The PDK used here is ASAP7 with modified .lib files: the timing, capacitance and power values were changed, while the .lef, .gds and wire RC files are unchanged. All results below are for the modified .lib, and differ from what the original PDK gives.

### config.mk
export PLATFORM = asap7
export DESIGN_NAME = cordic_nco
export DESIGN_NICKNAME = d
export VERILOG_FILES = /design/src/rtl/cordic_pkg.sv /design/src/rtl/cordic_lfsr.sv /design/src/rtl/cordic_nco.sv
export SDC_FILE = /design/constraint.sdc
export NUM_CORES = 1
export LEC_CHECK = 0
export ABC_CLOCK_PERIOD_IN_PS = 490
export BC_NLDM_LIB_FILES = /design/modified/asap7sc7p5t_AO_RVT_FF_nldm_211120.lib /design/modified/asap7sc7p5t_INVBUF_RVT_FF_nldm_220122.lib /design/modified/asap7sc7p5t_OA_RVT_FF_nldm_211120.lib /design/modified/asap7sc7p5t_SIMPLE_RVT_FF_nldm_211120.lib /design/modified/asap7sc7p5t_SEQ_RVT_FF_nldm_220123.lib
export BUFFER_PORTS_ARGS = -buffer_cell BUFx4_ASAP7_75t_R
export CAP_MARGIN = 40
export CORE_MARGIN = 2
export CORE_UTILIZATION = 45
export CORNER = BC
export CTS_BUF_LIST = BUFx8_ASAP7_75t_R
export DETAILED_ROUTE_END_ITERATION = 10
export MAX_ROUTING_LAYER = M5
export PLACE_DENSITY = 0.7
export SLEW_MARGIN = 20
export SYNTH_ARGS = -nofsm -noshare
export SYNTH_HDL_FRONTEND = slang
export SYNTH_SLANG_ARGS = --single-unit
### constraint.sdc
# times in ps, capacitances in fF
create_clock -name clk -period 490 [get_ports clk]
set_input_delay 24.5 -clock clk [delete_from_list [all_inputs] [get_ports clk]]
set_output_delay 24.5 -clock clk [all_outputs]
set_load 2 [all_outputs]
### src/rtl/cordic_pkg.sv
// Shared CORDIC definitions: binary-angle constants, pipeline latency, dither LFSR constants.
package cordic_pkg;

  localparam logic [15:0] LFSR_SEED = 16'hACE1;
  // Galois right-shift mask for x^16 + x^14 + x^13 + x^11 + 1
  localparam logic [15:0] LFSR_TAPS = 16'hB400;

  function automatic logic [31:0] PI(input int width);
    return 32'd1 << (width - 1);
  endfunction

  function automatic logic [31:0] PI_2(input int width);
    return 32'd1 << (width - 2);
  endfunction

  function automatic int cordic_latency(input int iterations);
    return iterations + 1;
  endfunction

endpackage

### src/rtl/cordic_lfsr.sv
// 16-bit maximal-length Galois LFSR, advancing only on en cycles.
// Latency: new state one cycle after an en cycle.
// Backpressure: none; en simply freezes the sequence.
module cordic_lfsr
  import cordic_pkg::*;
(
  input  logic        clk,
  input  logic        reset,
  input  logic        en,
  output logic [15:0] state
);

  always_ff @(posedge clk or posedge reset) begin
    if (reset) begin
      state <= LFSR_SEED;
    end else if (en) begin
      state <= {1'b0, state[15:1]} ^ (state[0] ? LFSR_TAPS : 16'h0000);
    end
  end

endmodule

### src/rtl/cordic_nco.sv
// Phase-accumulator NCO feeding x0/y0/z0 to a rotating-mode CORDIC; CORDIC_NCO_DITHER_EN adds LFSR phase dither.
// Latency: operands 1 cycle after an en cycle; cordic_valid a further cordic_latency(iterations) cycles.
// Backpressure: none on samples; one-deep FCW shadow, fcw_ready low until the next en cycle applies it.
module cordic_nco
  import cordic_pkg::*;
#(
  parameter int width      = 16,
  parameter int iterations = width + 2,
  parameter int acc_width  = 32
) (
  input  logic                 reset,
  input  logic                 clk,
  input  logic                 en,
  input  logic                 sync,
  input  logic                 fcw_valid,
  output logic                 fcw_ready,
  input  logic [acc_width-1:0] fcw,
  input  logic [width-1:0]     poff,
  input  logic [width-1:0]     amp,
  output logic [width-1:0]     x0,
  output logic [width-1:0]     y0,
  output logic [width-1:0]     z0,
  output logic                 out_valid,
  output logic                 cordic_valid
);

  localparam int lat = cordic_latency(iterations);

  typedef enum logic {RUN, PEND} state_t;

  state_t               state;
  logic [acc_width-1:0] acc;
  logic [acc_width-1:0] fcw_act;
  logic [acc_width-1:0] fcw_shd;
  logic                 shd_full;
  logic [width-1:0]     phase;
  logic [lat-1:0]       vdly;

`ifdef CORDIC_NCO_DITHER_EN
  localparam int dith_bits = (acc_width - width > 16) ? 16 : acc_width - width;
  localparam logic [15:0] dith_mask = 16'((32'd1 << dith_bits) - 32'd1);

  logic [15:0]          lfsr;
  logic [acc_width-1:0] acc_d;

  cordic_lfsr u_lfsr (
    .clk   (clk),
    .reset (reset),
    .en    (en),
    .state (lfsr)
  );

  // Dither only perturbs the truncation point; acc itself stays exact.
  assign acc_d = acc + acc_width'(lfsr & dith_mask);
  assign phase = acc_d[acc_width-1 -: width];
`else
  assign phase = acc[acc_width-1 -: width];
`endif

  assign fcw_ready = !shd_full;

  // The FCW swap in PEND happens alongside an accumulator step that still uses the old fcw_act.
  always_ff @(posedge clk or posedge reset) begin
    if (reset) begin
      state    <= RUN;
      fcw_act  <= '0;
      fcw_shd  <= '0;
      shd_full <= 1'b0;
    end else begin
      case (state)
        RUN: if (fcw_valid) begin
          fcw_shd  <= fcw;
          shd_full <= 1'b1;
          state    <= PEND;
        end
        PEND: if (en) begin
          fcw_act  <= fcw_shd;
          shd_full <= 1'b0;
          state    <= RUN;
        end
        default: state <= RUN;
      endcase
    end
  end

  always_ff @(posedge clk or posedge reset) begin
    if (reset) begin
      acc       <= '0;
      x0        <= '0;
      y0        <= '0;
      z0        <= '0;
      out_valid <= 1'b0;
    end else begin
      out_valid <= en;
      if (en) begin
        z0 <= phase + poff;
        x0 <= amp;
        y0 <= '0;
      end
      if (sync) begin
        acc <= '0;
      end else if (en) begin
        acc <= acc + fcw_act;
      end
    end
  end

  always_ff @(posedge clk or posedge reset) begin
    if (reset) begin
      vdly <= '0;
    end else begin
      vdly <= {vdly[lat-2:0], out_valid};
    end
  end

  assign cordic_valid = vdly[lat-1];

endmodule

### asap7_excerpts/config.mk
# Some lines of asap7/config.mk
# The design's config.mk overrides what is set with ?=.
export DONT_USE_CELLS          = *x1p*_ASAP7* *xp*_ASAP7*
export DONT_USE_CELLS          += SDF* ICG*
export MIN_ROUTING_LAYER       ?= M2
export MIN_CLK_ROUTING_LAYER   ?= M4
export MAX_ROUTING_LAYER       ?= M7
### asap7_excerpts/tech.lef
# Some lines of asap7/lef/asap7_tech_1x_201209.lef
LAYER M1
  TYPE ROUTING ;
  DIRECTION VERTICAL ;
  PITCH 0.036 ;
  WIDTH 0.018 ;
END M1
LAYER M2
  TYPE ROUTING ;
  DIRECTION HORIZONTAL ;
  WIDTH 0.018 ;
  PITCH 0.045 0.036 ;
END M2
LAYER M3
  TYPE ROUTING ;
  DIRECTION VERTICAL ;
  PITCH 0.036 ;
  WIDTH 0.018 ;
END M3
LAYER M4
  TYPE ROUTING ;
  DIRECTION HORIZONTAL ;
  PITCH 0.048 ;
  WIDTH 0.024 ;
END M4
LAYER M5
  TYPE ROUTING ;
  DIRECTION VERTICAL ;
  PITCH 0.048 ;
  WIDTH 0.024 ;
END M5
LAYER M6
  TYPE ROUTING ;
  DIRECTION HORIZONTAL ;
  PITCH 0.064 ;
  WIDTH 0.032 ;
END M6
LAYER M7
  TYPE ROUTING ;
  DIRECTION VERTICAL ;
  PITCH 0.064 ;
  WIDTH 0.032 ;
  TYPE ROUTING ;
  DIRECTION VERTICAL ;
END M7
# Some lines of asap7/lef/asap7sc7p5t_28_R_1x_220121a.lef
SITE asap7sc7p5t
  CLASS CORE ;
  SIZE 0.054 BY 0.270 ;
END asap7sc7p5t
### asap7_excerpts/setRC.tcl
# Some lines of asap7/setRC.tcl
# kohm/um and fF/um, for estimates until the routed wires are extracted.
set_layer_rc -layer M2 -resistance 4.62311E-02 -capacitance 1.84542E-01
set_layer_rc -layer M3 -resistance 3.63251E-02 -capacitance 1.53955E-01
set_layer_rc -layer M4 -resistance 2.03083E-02 -capacitance 1.89434E-01
set_layer_rc -layer M5 -resistance 1.93005E-02 -capacitance 1.71593E-01
set_layer_rc -layer M6 -resistance 1.18619E-02 -capacitance 1.76146E-01
set_layer_rc -layer M7 -resistance 1.25311E-02 -capacitance 1.47030E-01
set_wire_rc -signal -resistance 3.23151E-02 -capacitance 1.73323E-01
set_wire_rc -clock -resistance 5.13971E-02 -capacitance 1.44549E-01
### asap7_excerpts/modified/cells.lib
/* modified .lib (not the original values) */
/* An excerpt, not the whole library; the values are the modified ones that the flow read. It holds,
   for a selection of cell families, the type with the most instances after synthesis of the first
   run. It also covers part of the worst setup path after synthesis of the first run. Delay tables
   are given for some arcs of that path, cut to the rows and columns near its slews and loads. Where
   several tables fit an arc's edges, the slowest sets its delay; tables that set no delay on this
   path are left out. The other tables are samples, cut to their first index points. All files have
   the units and conditions of the first. Everything else is left out. */
/* /design/modified/asap7sc7p5t_AO_RVT_FF_nldm_211120.lib (modified) */
library (asap7sc7p5t_AO_RVT_FF_nldm_211120) {
  delay_model : table_lookup;
  capacitive_load_unit (1,ff);
  leakage_power_unit : "1pW";
  time_unit : "1ps";
  voltage_unit : "1V";
  input_threshold_pct_fall : 50;
  input_threshold_pct_rise : 50;
  nom_voltage : 0.77;
  output_threshold_pct_fall : 50;
  output_threshold_pct_rise : 50;
  slew_lower_threshold_pct_fall : 10;
  slew_lower_threshold_pct_rise : 10;
  slew_upper_threshold_pct_fall : 90;
  slew_upper_threshold_pct_rise : 90;
  lu_table_template (delay_template_7x7_x1) {
    variable_1 : input_net_transition;
    variable_2 : total_output_net_capacitance;
  }
  cell (AO21x2_ASAP7_75t_R) {
    area : 0.10206;
    pin (Y) {
      direction : output;
      function : "(A1 * A2) + (B)";
      max_capacitance : 92.16;
      timing () {
        related_pin : "A1";
        timing_sense : positive_unate;
        timing_type : combinational;
        cell_fall (delay_template_7x7_x1) {
          index_1 ("10, 20");
          index_2 ("2.88, 5.76, 11.52");
          values ( \
            "24.3438, 29.0495, 37.3062", \
            "27.9254, 32.6121, 40.6736" \
          );
        }
      }
    }
    pin (A1) {
      direction : input;
      capacitance : 0.768347;
    }
    pin (A2) {
      direction : input;
      capacitance : 0.788092;
    }
    pin (B) {
      direction : input;
      capacitance : 0.788406;
    }
  }
  cell (AOI21x1_ASAP7_75t_R) {
    area : 0.11664;
    leakage_power () {
      value : 54.131;
    }
    pin (Y) {
      direction : output;
      function : "(!A1 * !B) + (!A2 * !B)";
      max_capacitance : 23.04;
    }
    pin (A1) {
      direction : input;
      capacitance : 1.53734;
    }
    pin (A2) {
      direction : input;
      capacitance : 1.35131;
    }
    pin (B) {
      direction : input;
      capacitance : 1.53961;
    }
  }
}
/* /design/modified/asap7sc7p5t_INVBUF_RVT_FF_nldm_220122.lib (modified) */
library (asap7sc7p5t_INVBUF_RVT_FF_nldm_211120) {
  lu_table_template (delay_template_7x7_x1) {
    variable_1 : input_net_transition;
    variable_2 : total_output_net_capacitance;
  }
  cell (BUFx2_ASAP7_75t_R) {
    area : 0.0729;
    leakage_power () {
      value : 49.5778;
    }
    pin (Y) {
      direction : output;
      function : "A";
      max_capacitance : 92.16;
      timing () {
        related_pin : "A";
        timing_sense : positive_unate;
        timing_type : combinational;
        cell_rise (delay_template_7x7_x1) {
          index_1 ("5, 10, 20");
          index_2 ("1.44, 2.88");
          values ( \
            "9.62475, 11.3593", \
            "10.7812, 12.5114", \
            "12.8308, 14.5502" \
          );
        }
      }
    }
    pin (A) {
      direction : input;
      capacitance : 0.577042;
    }
  }
  cell (INVx1_ASAP7_75t_R) {
    area : 0.04374;
    leakage_power () {
      value : 37.5086;
    }
    pin (Y) {
      direction : output;
      function : "!A";
      max_capacitance : 46.08;
      timing () {
        related_pin : "A";
        timing_sense : negative_unate;
        timing_type : combinational;
        cell_rise (delay_template_7x7_x1) {
          index_1 ("5, 10");
          index_2 ("0.72, 1.44");
          values ( \
            "5.40546, 7.46082", \
            "6.94372, 9.21103" \
          );
        }
      }
    }
    pin (A) {
      direction : input;
      capacitance : 0.656367;
    }
  }
}
/* /design/modified/asap7sc7p5t_OA_RVT_FF_nldm_211120.lib (modified) */
library (asap7sc7p5t_OA_RVT_FF_nldm_211120) {
  lu_table_template (delay_template_7x7_x1) {
    variable_1 : input_net_transition;
    variable_2 : total_output_net_capacitance;
  }
  power_lut_template (power_template_7x7_x1) {
    variable_1 : input_transition_time;
    variable_2 : total_output_net_capacitance;
  }
  cell (OA211x2_ASAP7_75t_R) {
    area : 0.11664;
    pin (Y) {
      direction : output;
      function : "(A1 * B * C) + (A2 * B * C)";
      max_capacitance : 92.16;
      timing () {
        related_pin : "B";
        timing_sense : positive_unate;
        timing_type : combinational;
        when : "(A1 * A2 * C)";
        cell_fall (delay_template_7x7_x1) {
          index_1 ("20, 40");
          index_2 ("1.44, 2.88, 5.76");
          values ( \
            "29.3737, 32.167, 36.6149", \
            "36.125, 38.887, 43.3295" \
          );
        }
      }
    }
    pin (A1) {
      direction : input;
      capacitance : 0.524931;
    }
    pin (A2) {
      direction : input;
      capacitance : 0.553306;
    }
    pin (B) {
      direction : input;
      capacitance : 0.423906;
    }
    pin (C) {
      direction : input;
      capacitance : 0.433843;
    }
  }
  cell (OA21x2_ASAP7_75t_R) {
    area : 0.10206;
    leakage_power () {
      value : 66.3001;
    }
    pin (Y) {
      direction : output;
      function : "(A1 * B) + (A2 * B)";
      max_capacitance : 92.16;
      internal_power () {
        related_pin : "B";
        when : "(!A1 * A2)";
        rise_power (power_template_7x7_x1) {
          index_1 ("5, 10, 20");
          index_2 ("1.44, 2.88");
          values ( \
            "0.362604, 0.379384", \
            "0.352751, 0.368418", \
            "0.344808, 0.356019" \
          );
        }
      }
    }
    pin (A1) {
      direction : input;
      capacitance : 0.599806;
    }
    pin (A2) {
      direction : input;
      capacitance : 0.629035;
    }
    pin (B) {
      direction : input;
      capacitance : 0.617231;
    }
  }
}
/* /design/modified/asap7sc7p5t_SIMPLE_RVT_FF_nldm_211120.lib (modified) */
library (asap7sc7p5t_SIMPLE_RVT_FF_nldm_250407) {
  lu_table_template (delay_template_7x7) {
    variable_1 : input_net_transition;
    variable_2 : total_output_net_capacitance;
  }
  power_lut_template (power_template_7x7) {
    variable_1 : input_transition_time;
    variable_2 : total_output_net_capacitance;
  }
  cell (AND2x2_ASAP7_75t_R) {
    area : 0.08748;
    cell_leakage_power : 50.2642;
    leakage_power () {
      value : 50.2642;
    }
    pin (Y) {
      direction : output;
      function : "(A * B)";
      max_capacitance : 92.16;
    }
    pin (A) {
      direction : input;
      capacitance : 0.786083;
    }
    pin (B) {
      direction : input;
      capacitance : 0.802045;
    }
  }
  cell (AND5x1_ASAP7_75t_R) {
    area : 0.11664;
    pin (Y) {
      direction : output;
      function : "(A * B * C * D * E)";
      max_capacitance : 368.64;
      timing () {
        related_pin : "D";
        timing_sense : positive_unate;
        timing_type : combinational;
        cell_fall (delay_template_7x7) {
          index_1 ("10, 20");
          index_2 ("5.76, 11.52, 23.04");
          values ( \
            "25.133, 36.4269, 58.828", \
            "27.957, 39.2421, 61.6499" \
          );
        }
      }
    }
    pin (A) {
      direction : input;
      capacitance : 0.786436;
    }
    pin (B) {
      direction : input;
      capacitance : 0.724244;
    }
    pin (C) {
      direction : input;
      capacitance : 0.72228;
    }
    pin (D) {
      direction : input;
      capacitance : 0.721833;
    }
    pin (E) {
      direction : input;
      capacitance : 0.778963;
    }
  }
  cell (MAJx2_ASAP7_75t_R) {
    area : 0.13122;
    cell_leakage_power : 90.0204;
    leakage_power () {
      value : 90.0204;
    }
    pin (Y) {
      direction : output;
      function : "(A * B) + (A * C) + (B * C)";
      max_capacitance : 92.16;
      timing () {
        related_pin : "A";
        timing_sense : positive_unate;
        timing_type : combinational;
        cell_rise (delay_template_7x7) {
          index_1 ("5, 10, 20");
          index_2 ("1.44, 2.88, 5.76");
          values ( \
            "16.076, 18.5631, 22.818", \
            "17.4732, 19.9565, 24.2009", \
            "20.237, 22.7129, 26.9475" \
          );
        }
      }
    }
    pin (A) {
      direction : input;
      capacitance : 0.646887;
    }
    pin (B) {
      direction : input;
      capacitance : 1.22569;
    }
    pin (C) {
      direction : input;
      capacitance : 1.05552;
    }
  }
  cell (NAND2x1_ASAP7_75t_R) {
    area : 0.08748;
    cell_leakage_power : 86.8971;
    leakage_power () {
      value : 86.8971;
    }
    pin (Y) {
      direction : output;
      function : "(!A) + (!B)";
      max_capacitance : 46.08;
      timing () {
        related_pin : "A";
        timing_sense : negative_unate;
        timing_type : combinational;
        cell_rise (delay_template_7x7) {
          index_1 ("5, 10, 20");
          index_2 ("0.72, 1.44, 2.88");
          values ( \
            "5.73866, 7.22033, 10.1005", \
            "6.95155, 8.44207, 11.3418", \
            "9.09778, 10.8713, 13.8854" \
          );
        }
      }
      internal_power () {
        related_pin : "B";
        rise_power (power_template_7x7) {
          index_1 ("5, 10");
          index_2 ("0.72, 1.44, 2.88");
          values ( \
            "0.442876, 0.484207, 0.522024", \
            "0.403929, 0.439788, 0.481497" \
          );
        }
      }
    }
    pin (A) {
      direction : input;
      capacitance : 1.13293;
    }
    pin (B) {
      direction : input;
      capacitance : 1.13458;
    }
  }
  cell (NOR2x1_ASAP7_75t_R) {
    area : 0.08748;
    cell_leakage_power : 50.4602;
    leakage_power () {
      value : 50.4602;
    }
    pin (Y) {
      direction : output;
      function : "(!A * !B)";
      max_capacitance : 46.08;
      timing () {
        related_pin : "A";
        timing_sense : negative_unate;
        timing_type : combinational;
        cell_rise (delay_template_7x7) {
          index_1 ("5, 10");
          index_2 ("0.72, 1.44");
          values ( \
            "6.52121, 8.33682", \
            "7.69256, 9.56612" \
          );
        }
      }
    }
    pin (A) {
      direction : input;
      capacitance : 1.56879;
    }
    pin (B) {
      direction : input;
      capacitance : 1.59003;
    }
  }
  cell (OR2x2_ASAP7_75t_R) {
    area : 0.08748;
    cell_leakage_power : 57.6715;
    leakage_power () {
      value : 57.6715;
    }
    pin (Y) {
      direction : output;
      function : "(A) + (B)";
      max_capacitance : 92.16;
    }
    pin (A) {
      direction : input;
      capacitance : 0.637272;
    }
    pin (B) {
      direction : input;
      capacitance : 0.634967;
    }
  }
  cell (OR5x1_ASAP7_75t_R) {
    area : 0.11664;
    pin (Y) {
      direction : output;
      function : "(A) + (B) + (C) + (D) + (E)";
      max_capacitance : 46.08;
      timing () {
        related_pin : "C";
        timing_sense : positive_unate;
        timing_type : combinational;
        cell_fall (delay_template_7x7) {
          index_1 ("10, 20");
          index_2 ("1.44, 2.88, 5.76");
          values ( \
            "28.1019, 32.3778, 39.4289", \
            "29.5892, 33.8631, 40.9153" \
          );
        }
      }
    }
    pin (A) {
      direction : input;
      capacitance : 0.629747;
    }
    pin (B) {
      direction : input;
      capacitance : 0.579951;
    }
    pin (C) {
      direction : input;
      capacitance : 0.577726;
    }
    pin (D) {
      direction : input;
      capacitance : 0.578177;
    }
    pin (E) {
      direction : input;
      capacitance : 0.62343;
    }
  }
  cell (TIEHIx1_ASAP7_75t_R) {
    area : 0.04374;
    cell_leakage_power : 0.838901;
    leakage_power () {
      value : 0.838901;
    }
    pin (H) {
      direction : output;
      function : "1";
    }
  }
  cell (XOR2x2_ASAP7_75t_R) {
    area : 0.16038;
    cell_leakage_power : 138.794;
    leakage_power () {
      value : 138.794;
    }
    pin (Y) {
      direction : output;
      function : "(A * !B) + (!A * B)";
      max_capacitance : 92.16;
      timing () {
        related_pin : "A";
        timing_sense : non_unate;
        timing_type : combinational;
        cell_rise (delay_template_7x7) {
          index_1 ("5, 10, 20");
          index_2 ("1.44, 2.88, 5.76");
          values ( \
            "19.0114, 21.1391, 24.7611", \
            "20.2191, 22.3502, 25.9714", \
            "22.3193, 24.4522, 28.0757" \
          );
        }
      }
    }
    pin (A) {
      direction : input;
      capacitance : 1.45391;
    }
    pin (B) {
      direction : input;
      capacitance : 1.57934;
    }
  }
}
/* /design/modified/asap7sc7p5t_SEQ_RVT_FF_nldm_220123.lib (modified) */
library (asap7sc7p5t_SEQ_RVT_FF_nldm_220123) {
  lu_table_template (delay_template_7x7) {
    variable_1 : input_net_transition;
    variable_2 : total_output_net_capacitance;
  }
  power_lut_template (passive_power_template_7x1) {
    variable_1 : input_transition_time;
  }
  cell (DFFASRHQNx1_ASAP7_75t_R) {
    area : 0.37908;
    leakage_power () {
      value : 108.682;
    }
    pin (QN) {
      direction : output;
      function : "IQN";
      max_capacitance : 46.08;
      timing () {
        related_pin : "CLK";
        timing_sense : non_unate;
        timing_type : rising_edge;
        cell_fall (delay_template_7x7) {
          index_1 ("5, 10");
          index_2 ("2.88, 5.76");
          values ( \
            "50.4971, 60.9011", \
            "52.1581, 62.5589" \
          );
        }
      }
    }
    pin (CLK) {
      direction : input;
      capacitance : 0.588688;
      internal_power () {
        when : "(!D * !RESETN * !SETN * !QN)";
        rise_power (passive_power_template_7x1) {
          index_1 ("5, 10");
          values ( \
            "0.38133, 0.375812" \
          );
        }
      }
    }
    pin (D) {
      direction : input;
      capacitance : 0.729412;
    }
    pin (RESETN) {
      direction : input;
      capacitance : 0.939404;
    }
    pin (SETN) {
      direction : input;
      capacitance : 1.36242;
    }
    ff (IQN,IQNN) {
      clear : "!SETN";
      clocked_on : "CLK";
      next_state : "!D";
      preset : "!RESETN";
    }
  }
}
Results with the modified .lib:
* After elaboration in Yosys (flattened, before gate mapping)
Index checks and enable logic that the tools add are counted.
** Storage, ports and cells
- Output and inout bits :: 51
- Bits in registers :: 150
- Bits of input ports :: 69
** Operators by class
- Add/subtract/negate cells :: 2
- Equality and inequality tests :: 2
- Reduce and logical (&&, ||, !) cells :: 5
- Bitwise gates (word level) :: 1
- Mux-type cells :: 8
** Operators by type and width (number)
- 2-to-1 mux 32 bit :: 2
- adder 32 bit :: 1
- adder 16 bit :: 1
- AND reduction 2 bit :: 3
- 2-to-1 mux 1 bit :: 4
- inequality test 2 bit (second input constant) :: 2
- one-hot mux 1 bit (2 select lines) :: 2
- nonzero test 2 bit :: 1
- zero test 1 bit :: 1
- NOT 1 bit :: 1

* Longest topological paths before layout
Gate-level depths: netlist of the first run.
- Depth after elaboration :: 3
- Mapped depth :: 12
- Mapped depth without buffers :: 11

* Least setup slack after synthesis of the first run
OpenSTA, ideal clock, no wires.
- Path type :: register -> register
- Start :: register fcw_act[1]
- End :: register acc[25]
- Period minus slack after synthesis :: 284.8 ps
- Stages on the path, launching flop included :: 9
- Arrival :: 278.3 ps
- Path slack :: 205.2 ps
- Cells stage by stage :: DFFASRHQNx1 -> OA211x2 -> OR5x1 -> AO21x2 -> AO21x2 -> AO21x2 -> AO21x2 -> AND5x1 -> OR5x1
** On the way
- Word-level cells in the longest chain between the ends :: 3
** Ends and longest elaborated chain
- start: declaration :: RTL line cordic_nco.sv:33 : logic [acc_width-1:0] fcw_act;
- start signal: assignment :: RTL line cordic_nco.sv:77 : fcw_act <= fcw_shd;
- adder 32 bit :: RTL line cordic_nco.sv:103 : acc <= acc + fcw_act;
- 2-to-1 mux 32 bit :: RTL line cordic_nco.sv:102 : end else if (en) begin
- 2-to-1 mux 32 bit :: RTL line cordic_nco.sv:100 : if (sync) begin
- end signal: assignment :: RTL line cordic_nco.sv:103
- end: declaration :: RTL line cordic_nco.sv:32 : logic [acc_width-1:0] acc;
Every way passes these cells. The select of a mux whose other input is x is not followed.
A chain may end at the register's enable or synchronous reset.

* Worst setup path after layout of the first run
- Start :: register acc[17]
- End :: register z0[14]
** On the way
- Word-level cells in the longest chain between the ends :: 1
** Ends and longest elaborated chain
- adder 16 bit :: RTL line cordic_nco.sv:96 : z0 <= phase + poff;
- end signal: assignment :: RTL line cordic_nco.sv:96
- end: declaration :: RTL line cordic_nco.sv:22 : output logic [width-1:0] z0,
Every way passes these cells.

* The excerpt's cells in the synthesized netlist of the first run
** Cells by type
- DFFASRHQNx1 :: number 150, area of all instances 56.862 um^2
- NAND2x1 :: number 109, area of all instances 9.535 um^2
- INVx1 :: number 103, area of all instances 4.505 um^2
- BUFx2 :: number 97, area of all instances 7.071 um^2
- OA21x2 :: number 88, area of all instances 8.981 um^2
- AND2x2 :: number 59, area of all instances 5.161 um^2
- MAJx2 :: number 45, area of all instances 5.905 um^2
- AOI21x1 :: number 45, area of all instances 5.249 um^2
- XOR2x2 :: number 40, area of all instances 6.415 um^2
- OR2x2 :: number 35, area of all instances 3.062 um^2
- NOR2x1 :: number 32, area of all instances 2.799 um^2
- OA211x2 :: number 20, area of all instances 2.333 um^2
- AND5x1 :: number 7, area of all instances 0.816 um^2
- OR5x1 :: number 7, area of all instances 0.816 um^2
- AO21x2 :: number 5, area of all instances 0.510 um^2
- TIEHIx1 :: number 1, area of all instances 0.044 um^2
- other types (28) :: number 264, area of all instances 30.399 um^2
- all cells :: number 1107, area of all instances 150.466 um^2

* Slew, load and delay along the worst setup path after synthesis of the first run
OpenSTA, ideal clock, no wires.
** Start of the path
- Path type :: register -> register
- Clock arrival at the launching flip-flop :: 0.0 ps
** Arc by arc
- DFFASRHQNx1 :: arc CLK -> QN, edges rise -> fall, input slew 0.0 ps, load 4.74 fF, cell delay 55.5 ps, output arrival 55.5 ps
- OA211x2 :: arc B -> Y, edges fall -> fall, input slew 38.5 ps, load 1.30 fF, cell delay 35.3 ps, output arrival 90.9 ps
- OR5x1 :: arc C -> Y, edges fall -> fall, input slew 10.7 ps, load 3.27 fF, cell delay 33.5 ps, output arrival 124.3 ps
- AO21x2 :: arc A2 -> Y, edges fall -> fall, input slew 20.3 ps, load 3.53 fF, cell delay 28.0 ps, output arrival 152.3 ps
- AO21x2 :: arc A2 -> Y, edges fall -> fall, input slew 15.1 ps, load 3.89 fF, cell delay 26.8 ps, output arrival 179.1 ps
- AO21x2 :: arc A1 -> Y, edges fall -> fall, input slew 16.1 ps, load 3.50 fF, cell delay 27.5 ps, output arrival 206.6 ps
- AO21x2 :: arc A2 -> Y, edges fall -> fall, input slew 16.2 ps, load 4.52 fF, cell delay 28.2 ps, output arrival 234.8 ps
- AND5x1 :: arc D -> Y, edges fall -> fall, input slew 17.7 ps, load 0.62 fF, cell delay 17.2 ps, output arrival 252.1 ps
- OR5x1 :: arc E -> Y, edges fall -> fall, input slew 5.4 ps, load 0.73 fF, cell delay 26.2 ps, output arrival 278.3 ps
** At the end point
- Arrival :: 278.3 ps
- Required time :: 483.5 ps
- Path slack :: 205.2 ps

Results with the modified .lib:
==> impl_metrics.ini, run 1 <==
[synthesis]
synthArstFlopShare = 1.00
seq_area_frac_synth = 0.378
synth.avg_cell_area_sq_um = 0.136
synth_cell_types = 44
yosysMostFrequentCell = DFFASRHQNx1
ys_top_cells_by_count = DFFASRHQNx1 (150), NAND2x1 (109), INVx1 (103)
syn_area_sq_um = 150
yosys.area.top_type = DFFASRHQNx1
syn_inst = 1107
synth_flop_cell = DFFASRHQNx1
yosys-top-cells-area = DFFASRHQNx1 (38%), NAND2x1 (6.3%), OA21x2 (6.0%), BUFx2 (4.7%), XOR2x2 (4.3%)
netlist.area_leader.share = 0.378
synth_seq_cells = 150
yosysWarnings = 1

[final_layout]
fin_area_sq_um = 176
syn_to_final_growth_pct = 16.8
fin_cells = 1497
drive_above_1_share = 0.388
finish.utilization = 0.534
antennaDiodeCount = 0
nNetsFinal = 1421

[die]
rows = 67
initial_core_util = 0.457
die_x_um = 22.3
dieArea_sq_um = 497
chipHeight_um = 22.3
io_pins = 120
core_sq_um = 329

[route]
drt_iter0_drc = 224
antenna_left = 0
vias_per_cell = 7.00
post-route-drc-count = 0
wl_m4_um = 249
wl_m2_um = 1270
routed-via-count = 10500
routed_wl_um = 3250
firstDrtPassIters = 4
m3_length_um = 1620
drt-wirelength-per-cell_um = 2.17

[timing]
hold_ws_ps = -1.17
fmax_mhz = 3190
finalSetupTns_ps = 0
rsz0062_at_grt = false
finalMaxSlewViolations = 0
clock_skew_ps = 5.08
fin_crit_ps = 314
finalSetupViolCount = 0
min_period_over_period = 0.640
worst_pin_slew_ps = 127
hold_viol_final = 2
slew-limit-headroom = 0.603

[place]
dp_cells = 1417
port_buffers = 103
gp_congestion = 0.685
placed_area_sq_um = 166
dpl.hpwl_um = 2480

[power_and_ir_drop]
ir_drop_v = 0.00566
pwr_density_cell_nw_per_um2 = 20300
leakage_nw = 69.1

[global_route]
grt.overflow.total = 0
grt_max_degree = 57
grtUsageTotal = 0.103
grt_first_pass_wirelength_um = 5100
first_global_vias = 9614

[critical_path]
crit_type = reg -> reg
crit_path_max_fanout = 7
worstPathRequired_ps = 523
start_kind = flip-flop
arrival_ps = 346
end_kind = flip-flop

[cts]
clk_pin_slew_worst_paths_ps = 12
cts_sinks = 150
numCtsBuffers = 17
clockBufferDepth = 2
postCtsResizedCells = 0
cts_hold_buffers = 48
clkLatencyLatePin_ps = 39
cts.root.buffer_cell = BUFx8
htreeDepth = 4
cts_tree = done
postCtsSetupBuffers = 0

[flow_run]
cap_violations = 0

[outcome]
violations = negative hold slack
status = finished with violations

[hold_path]
hold_path.class = in -> async
-- metal layers --
layer,vias to the layer above,share of wire,global-route usage
M1,4002,-,-
M2,5847,0.39,0.180
M3,542,0.50,0.161
M4,89,0.077,0.0205
M5,0,0.034,0.0224
M6,0,0,-
M7,-,0,-
-- cell type report --
type                            count  area, sq um
Clock inverter                     15         3.03
Tap cell                          134         3.91
Sequential cell                   150         56.9
Clock buffer                       17         2.97
Inverter                          103         4.55
Fill cell                        1710          153
Multi-Input combinational cell    751         81.5
Tie cell                          166         7.26
Timing Repair Buffer              161         15.6
-- logic make-up after synthesis --
logic type | after synthesis | share of synthesized area
fa+ha+maj | 47 | 0.0420
other cells | 2 | 0.000581
compound gates | 258 | 0.196
buf+inv | 204 | 0.0800
xor+xnor | 74 | 0.0790
simple gates | 372 | 0.224
flops | 150 | 0.378
-- registers in the layout (all words and copies together) (netlist names) --
| name | cells |
|---|---|
| out_valid | 1 |
| state | 1 |
| acc | 32 |
| vdly | 19 |
| fcw_shd | 32 |
| shd_full | 1 |
| z0 | 16 |
| fcw_act | 32 |
| x0 | 16 |
-- placed cells by master (no fill, tap or decap), types with 3 or more instances in the layout --
cell type and instances:
AO221x1 5, AND4x1 20, OA31x2 4, OR4x1 6, AO21x2 5, XNOR2x2 33
INVx3 3, NAND2x1 109, BUFx8 17, AOI211x1 8, INVx1 101, BUFx16f 3
AND5x1 7, OA211x2 20, NOR3x1 4, TIELOx1 16, BUFx4 103, OA21x2 88
OAI22x1 4, AND3x1 56, XOR2x2 40, TIEHIx1 150, BUFx3 6, OR5x1 7
OR3x1 35, AOI221x1 3, AND2x2 59, BUFx2 48, OR2x2 35, AO21x1 39
MAJx2 45, AOI21x1 45, DFFASRHQNx1 150, OAI21x1 28, NOR2x1 32
-- worst max-delay path, stage by stage (launching register included) --
cell	delay, ps
DFFASRHQNx1	65
INVx1	28
FAx1	32
INVx1	12
MAJx2	21
AO221x1	28
OA211x2	27
OR2x2	14
OR3x1	28
AO21x1	23
OA211x2	26
-- power by group --
group | switching [mW] | internal [mW] | total (mW)
clock network | 0.229 | 0.207 | 0.436
logic | 0.890 | 1.34 | 2.23
registers | 0.228 | 0.668 | 0.896
total | 1.35 | 2.21 | 3.56
-- final timing paths --
kind,to,cells after the start,slack [ps],start
setup / recovery,z0[14],10,176,acc[17]
hold / removal,fcw_shd[0],2,-1,reset
setup reg to reg,z0[14],10,176,acc[17]
hold reg to reg,vdly[12],1,31,vdly[11]
max in group asynchronous,x0[0],4,399,reset
min in group clk,fcw_shd[28],3,8,fcw[28]
-- stage by stage --
| stage | setup slack, ps | hold WS (ps) | power, mW |
|---|---|---|---|
| 2_1_floorplan | 121 | 13.7 | 2.95 |
| 3_3_place_gp | 186 | 33.7 | 3.10 |
| 3_5_place_dp | 182 | 33.8 | 3.12 |
| 4_1_cts | 178 | 0.357 | 3.56 |
| 5_1_grt | 166 | 0.256 | 3.66 |
| 6_report | 176 | -1.17 | 3.56 |
Note: power is estimated with default switching activity, not from simulation.
==> inputs of run 2 (changes only) <==
- ABC_CLOCK_PERIOD_IN_PS: 490 -> 280
- PLACE_DENSITY: 0.7 -> 0.73
- clock period: 490 -> 280 ps (I/O delays scaled with it)
Results with the modified .lib:
==> impl_metrics.ini, run 2 (same netlist as run 1, synthesis figures left out) <==
[timing]
hold_viol_final = 0
finalMaxSlewViolations = 0
hold_ws_ps = 5.17
rsz0062_at_grt = true
setup_ws_ps = 6.36
fin_crit_ps = 274
worst_pin_slew_ps = 132
min_period_over_period = 0.977
fmax_mhz = 3650
finalSetupViolCount = 0
clock_skew_ps = 4.25
slew-limit-headroom = 0.588

[critical_path]
worst_path_dominant_cell_family = compound AO/OA/AOI/OAI gates
end_kind = flip-flop
critical-path-max-stage-delay_ps = 54
worstPathRequired_ps = 302
start_kind = flip-flop
rr_worst_depth = 10
cp.depth = 10
crit_slowest_cell = DFFASRHQNx1
crit_path_max_fanout = 4
crit_chain = OR2x2 -> FAx1 -> INVx1 -> MAJx2 -> OAI21x1 -> AND3x1 -> OR3x1 -> AOI211x1 -> AOI211x1 -> AO21x1
path_buf_inv = 1
crit_type = reg -> reg
arrival_ps = 295
cpMostUsedCell = AOI211x1

[die]
core_sq_um = 329
rows = 67
initial_core_util = 0.457
io_pins = 120
dieArea_sq_um = 497
die_x_um = 22.3
chipHeight_um = 22.3

[final_layout]
finish.utilization = 0.557
reg_top3 = acc x32, fcw_act x32, fcw_shd x32
seqCellArea_sq_um = 56.9
nFillCells = 1628
nNetsFinal = 1531
fin_area_sq_um = 183
antennaDiodeCount = 0
multi_input_area_sq_um = 81.5
drive_above_1_share = 0.433
layout_common_cells = DFFASRHQNx1 (150), TIEHIx1 (150), NAND2x1 (109), BUFx4 (103), INVx1 (102)
syn_to_final_growth_pct = 21.9

[global_route]
grtUsageTotal = 0.104
first_global_vias = 10100
grt_first_pass_wirelength_um = 5200
grt_max_degree = 53
grt.overflow.total = 0

[power_and_ir_drop]
ir_drop_v = 0.0111
p_seq_frac = 0.221
p_comb_frac = 0.664
switching_share = 0.372
pwr_density_cell_nw_per_um2 = 34800
internal_power_mw = 4.01
p_sw_mw = 2.37
power_frac_clock = 0.115
leakage_nw = 72.7

[hold_path]
min_path_cells = 2
hold_path.class = in -> reg

[outcome]
status = finished, final reports clean

[flow_run]
cap_violations = 0

[route]
firstDrtPassIters = 4
wl_m4_um = 252
vias_per_cell = 6.88
wl_m2_um = 1290
routed-via-count = 11000
m3_length_um = 1670
drt-wirelength-per-cell_um = 2.06
post-route-drc-count = 0
drt_iter0_drc = 202
antenna_left = 0
routed_wl_um = 3300

[cts]
cts_sinks = 150
htreeDepth = 4
cts_tree = done
clockBufferDepth = 2
cts.root.buffer_cell = BUFx8
clkLatencyLatePin_ps = 38
clk_pin_slew_worst_paths_ps = 13
numCtsBuffers = 17

[place]
port_buffers = 103
placed_area_sq_um = 171
dpl.hpwl_um = 2550
dpl_worst_slack_ps = 5.92
gp_congestion = 0.669
run 2: cell types whose count changed in the layout (fill, tap and decap cells not counted), sizes merged:
cell	delta
BUF	+110
CKINVDC	-3
INV	+3
run 2: metal layers:
metal | vias up | part of all wire | global-route usage
M4 | 99 | 0.076 | 0.0199
M3 | 595 | 0.50 | 0.166
M7 | - | 0 | -
M5 | 0 | 0.028 | 0.0193
M6 | 0 | 0 | -
M1 | 4223 | - | -
M2 | 6132 | 0.39 | 0.184
run 2: through the flow:
step           TNS (ps)  power, mW  std cells
4_1_cts               0       6.38       1603
3_3_place_gp          0       5.58       1472
5_1_grt           -1.44       6.56       1607
2_1_floorplan     -3.29       5.15       1271
6_report              0       6.39       1607
3_5_place_dp          0       5.61       1473
run 2: path summary, 6_finish.rpt:
| kind | slack (ps) | startpoint | endpoint |
|---|---|---|---|
| setup / recovery | 6 | acc[0] | acc[22] |
| hold / removal | 5 | sync | acc[15] |
| setup reg to reg | 6 | acc[0] | acc[22] |
| hold reg to reg | 32 | vdly[5] | vdly[6] |
| max in group asynchronous | 193 | reset | acc[13] |
| min in group asynchronous | 6 | reset | fcw_act[0] |
run 2: repair_timing:
item	in CTS	in global routing
hold buffers	98	0
setup endpoints to repair	0	8
endpoints found under the hold margin	85	0
resized for setup	0	0
setup buffers	0	4
run 2: power by group through the flow:
stage          clock (mW)  sequential (mW)  combinational [mW]
3_3_place_gp            0             1.43                4.15
4_1_cts             0.741             1.42                4.22
5_1_grt             0.767             1.43                4.37
3_5_place_dp            0             1.43                4.18
6_report            0.735             1.41                4.24
2_1_floorplan           0             1.33                3.82
run 2: cell type report:
class                      instances  area share
clock inverter                    15      0.0121
tie                              166      0.0396
inverter                         103      0.0249
tap                              134      0.0213
timing repair buffer             271       0.132
sequential                       150       0.310
clock buffer                      17      0.0162
multi-input combinational        751       0.444
==> inputs of run 3 (changes only) <==
- PLACE_DENSITY: 0.73 -> 0.68
Results with the modified .lib:
==> impl_metrics.ini, run 3 (same netlist as run 1, synthesis figures left out) <==
[power_and_ir_drop]
internal_power_mw = 4.00
p_sw_mw = 2.36
power_frac_clock = 0.111
p_comb_frac = 0.667
pwr_density_cell_nw_per_um2 = 34900
leakage_nw = 72.2
power.total_mw = 6.36
switching_share = 0.371
p_seq_frac = 0.222
ir_drop_v = 0.00979

[global_route]
grt.overflow.total = 0
first_global_vias = 10100
grt_first_pass_wirelength_um = 5290
grtUsageTotal = 0.107
grt_max_degree = 70

[die]
initial_core_util = 0.457
chipHeight_um = 22.3
core_sq_um = 329
io_pins = 120
die_x_um = 22.3
rows = 67
dieArea_sq_um = 497

[cts]
htreeDepth = 4
clkLatencyLatePin_ps = 38
numCtsBuffers = 17
cts_tree = done
cts.root.buffer_cell = BUFx8
cts_sinks = 150
clockBufferDepth = 2
clk_pin_slew_worst_paths_ps = 11

[hold_path]
hold_path.class = in -> reg

[critical_path]
crit_chain = OA222x2 -> OR5x1 -> AO21x2 -> AO21x2 -> AO21x2 -> AO21x2 -> AO21x1 -> OR4x1
crit_path_max_fanout = 5
crit_type = reg -> reg
worstPathRequired_ps = 312
start_kind = flip-flop
critical-path-max-stage-delay_ps = 55
arrival_ps = 306
crit_slowest_cell = DFFASRHQNx1
cpMostUsedCell = AO21x2
end_kind = flip-flop

[final_layout]
reg_top3 = acc x32, fcw_act x32, fcw_shd x32
syn_to_final_growth_pct = 21.2
fin_cells = 1603
nFillCells = 1683
layout_common_cells = DFFASRHQNx1 (150), TIEHIx1 (150), NAND2x1 (109), BUFx4 (103), INVx1 (101)
antennaDiodeCount = 0
fin_area_sq_um = 182
drive_above_1_share = 0.432
nNetsFinal = 1529
finish.utilization = 0.554

[place]
port_buffers = 103
gp_congestion = 0.673
placed_area_sq_um = 171
dpl.hpwl_um = 2570
dp_cells = 1473
dpl_worst_slack_ps = 8.81

[timing]
finalMaxSlewViolations = 0
rsz0062_at_grt = false
fin_crit_ps = 274
setup_ws_ps = 5.89
hold_ws_ps = 2.48
finalSetupTns_ps = 0
fmax_mhz = 3650
clock_skew_ps = 4.36
hold_viol_final = 0
worst_pin_slew_ps = 160
slew-limit-headroom = 0.501
finalSetupViolCount = 0
min_period_over_period = 0.979

[flow_run]
cap_violations = 0

[outcome]
status = finished, final reports clean

[route]
firstDrtPassIters = 4
routed-via-count = 11000
drt_iter0_drc = 260
vias_per_cell = 6.89
drt-wirelength-per-cell_um = 2.12
antenna_left = 0
routed_wl_um = 3390
post-route-drc-count = 0
==> run 3: final cells by class <==
class / instances / area (sq um) / area share
Clock buffer: 17 / 2.97 / 0.0163
Clock inverter: 13 / 1.43 / 0.00784
Inverter: 103 / 4.56 / 0.0250
Multi-Input combinational cell: 751 / 81.5 / 0.447
Sequential cell: 150 / 56.9 / 0.312
Tap cell: 134 / 3.91 / 0.0214
Tie cell: 166 / 7.26 / 0.0398
Timing Repair Buffer: 269 / 23.9 / 0.131
==> run 3: what timing repair did <==
item / CTS / global route
setup endpoints to repair: 0 / 1
endpoints found under the hold margin: 85 / 0
setup buffers: 0 / 1
hold buffers: 99 / 0
resized for setup: 0 / 0
==> run 3: power groups by stage <==
| stage | logic (mW) | clock network, mW | registers [mW] |
|---|---|---|---|
| floorplan | 3.82 | 0 | 1.33 |
| finish | 4.24 | 0.709 | 1.41 |
| detailed placement | 4.19 | 0 | 1.43 |
| global placement | 4.17 | 0 | 1.43 |
| global route | 4.36 | 0.740 | 1.43 |
| CTS | 4.23 | 0.717 | 1.41 |
==> run 3: worst paths after layout <==
path	from	end	slack (ps)	depth (start not counted)
min in group asynchronous	reset	vdly[0]	4	4
max in group asynchronous	reset	x0[7]	191	5
setup / recovery	acc[2]	acc[29]	6	8
hold / removal	fcw_valid	state	2	3
hold reg to reg	vdly[4]	vdly[5]	33	1
setup reg to reg	acc[2]	acc[29]	6	8
==> run 3: metal layers <==
metal  vias to the layer above  GRT usage  wire, um
M3                         558      0.168      1700
M2                        6183      0.187      1300
M4                          89     0.0236       280
M7                           -          -         0
M5                           0     0.0213       108
M1                        4216          -         -
M6                           0          -         0
==> run 3: worst max-delay path, delay by kind of cell, from the launching register on <==
family | cells | cell delay, ps
flip-flops | 1 | 55
AND/OR/NAND/NOR | 2 | 46
AO/OA/AOI/OAI | 6 | 163
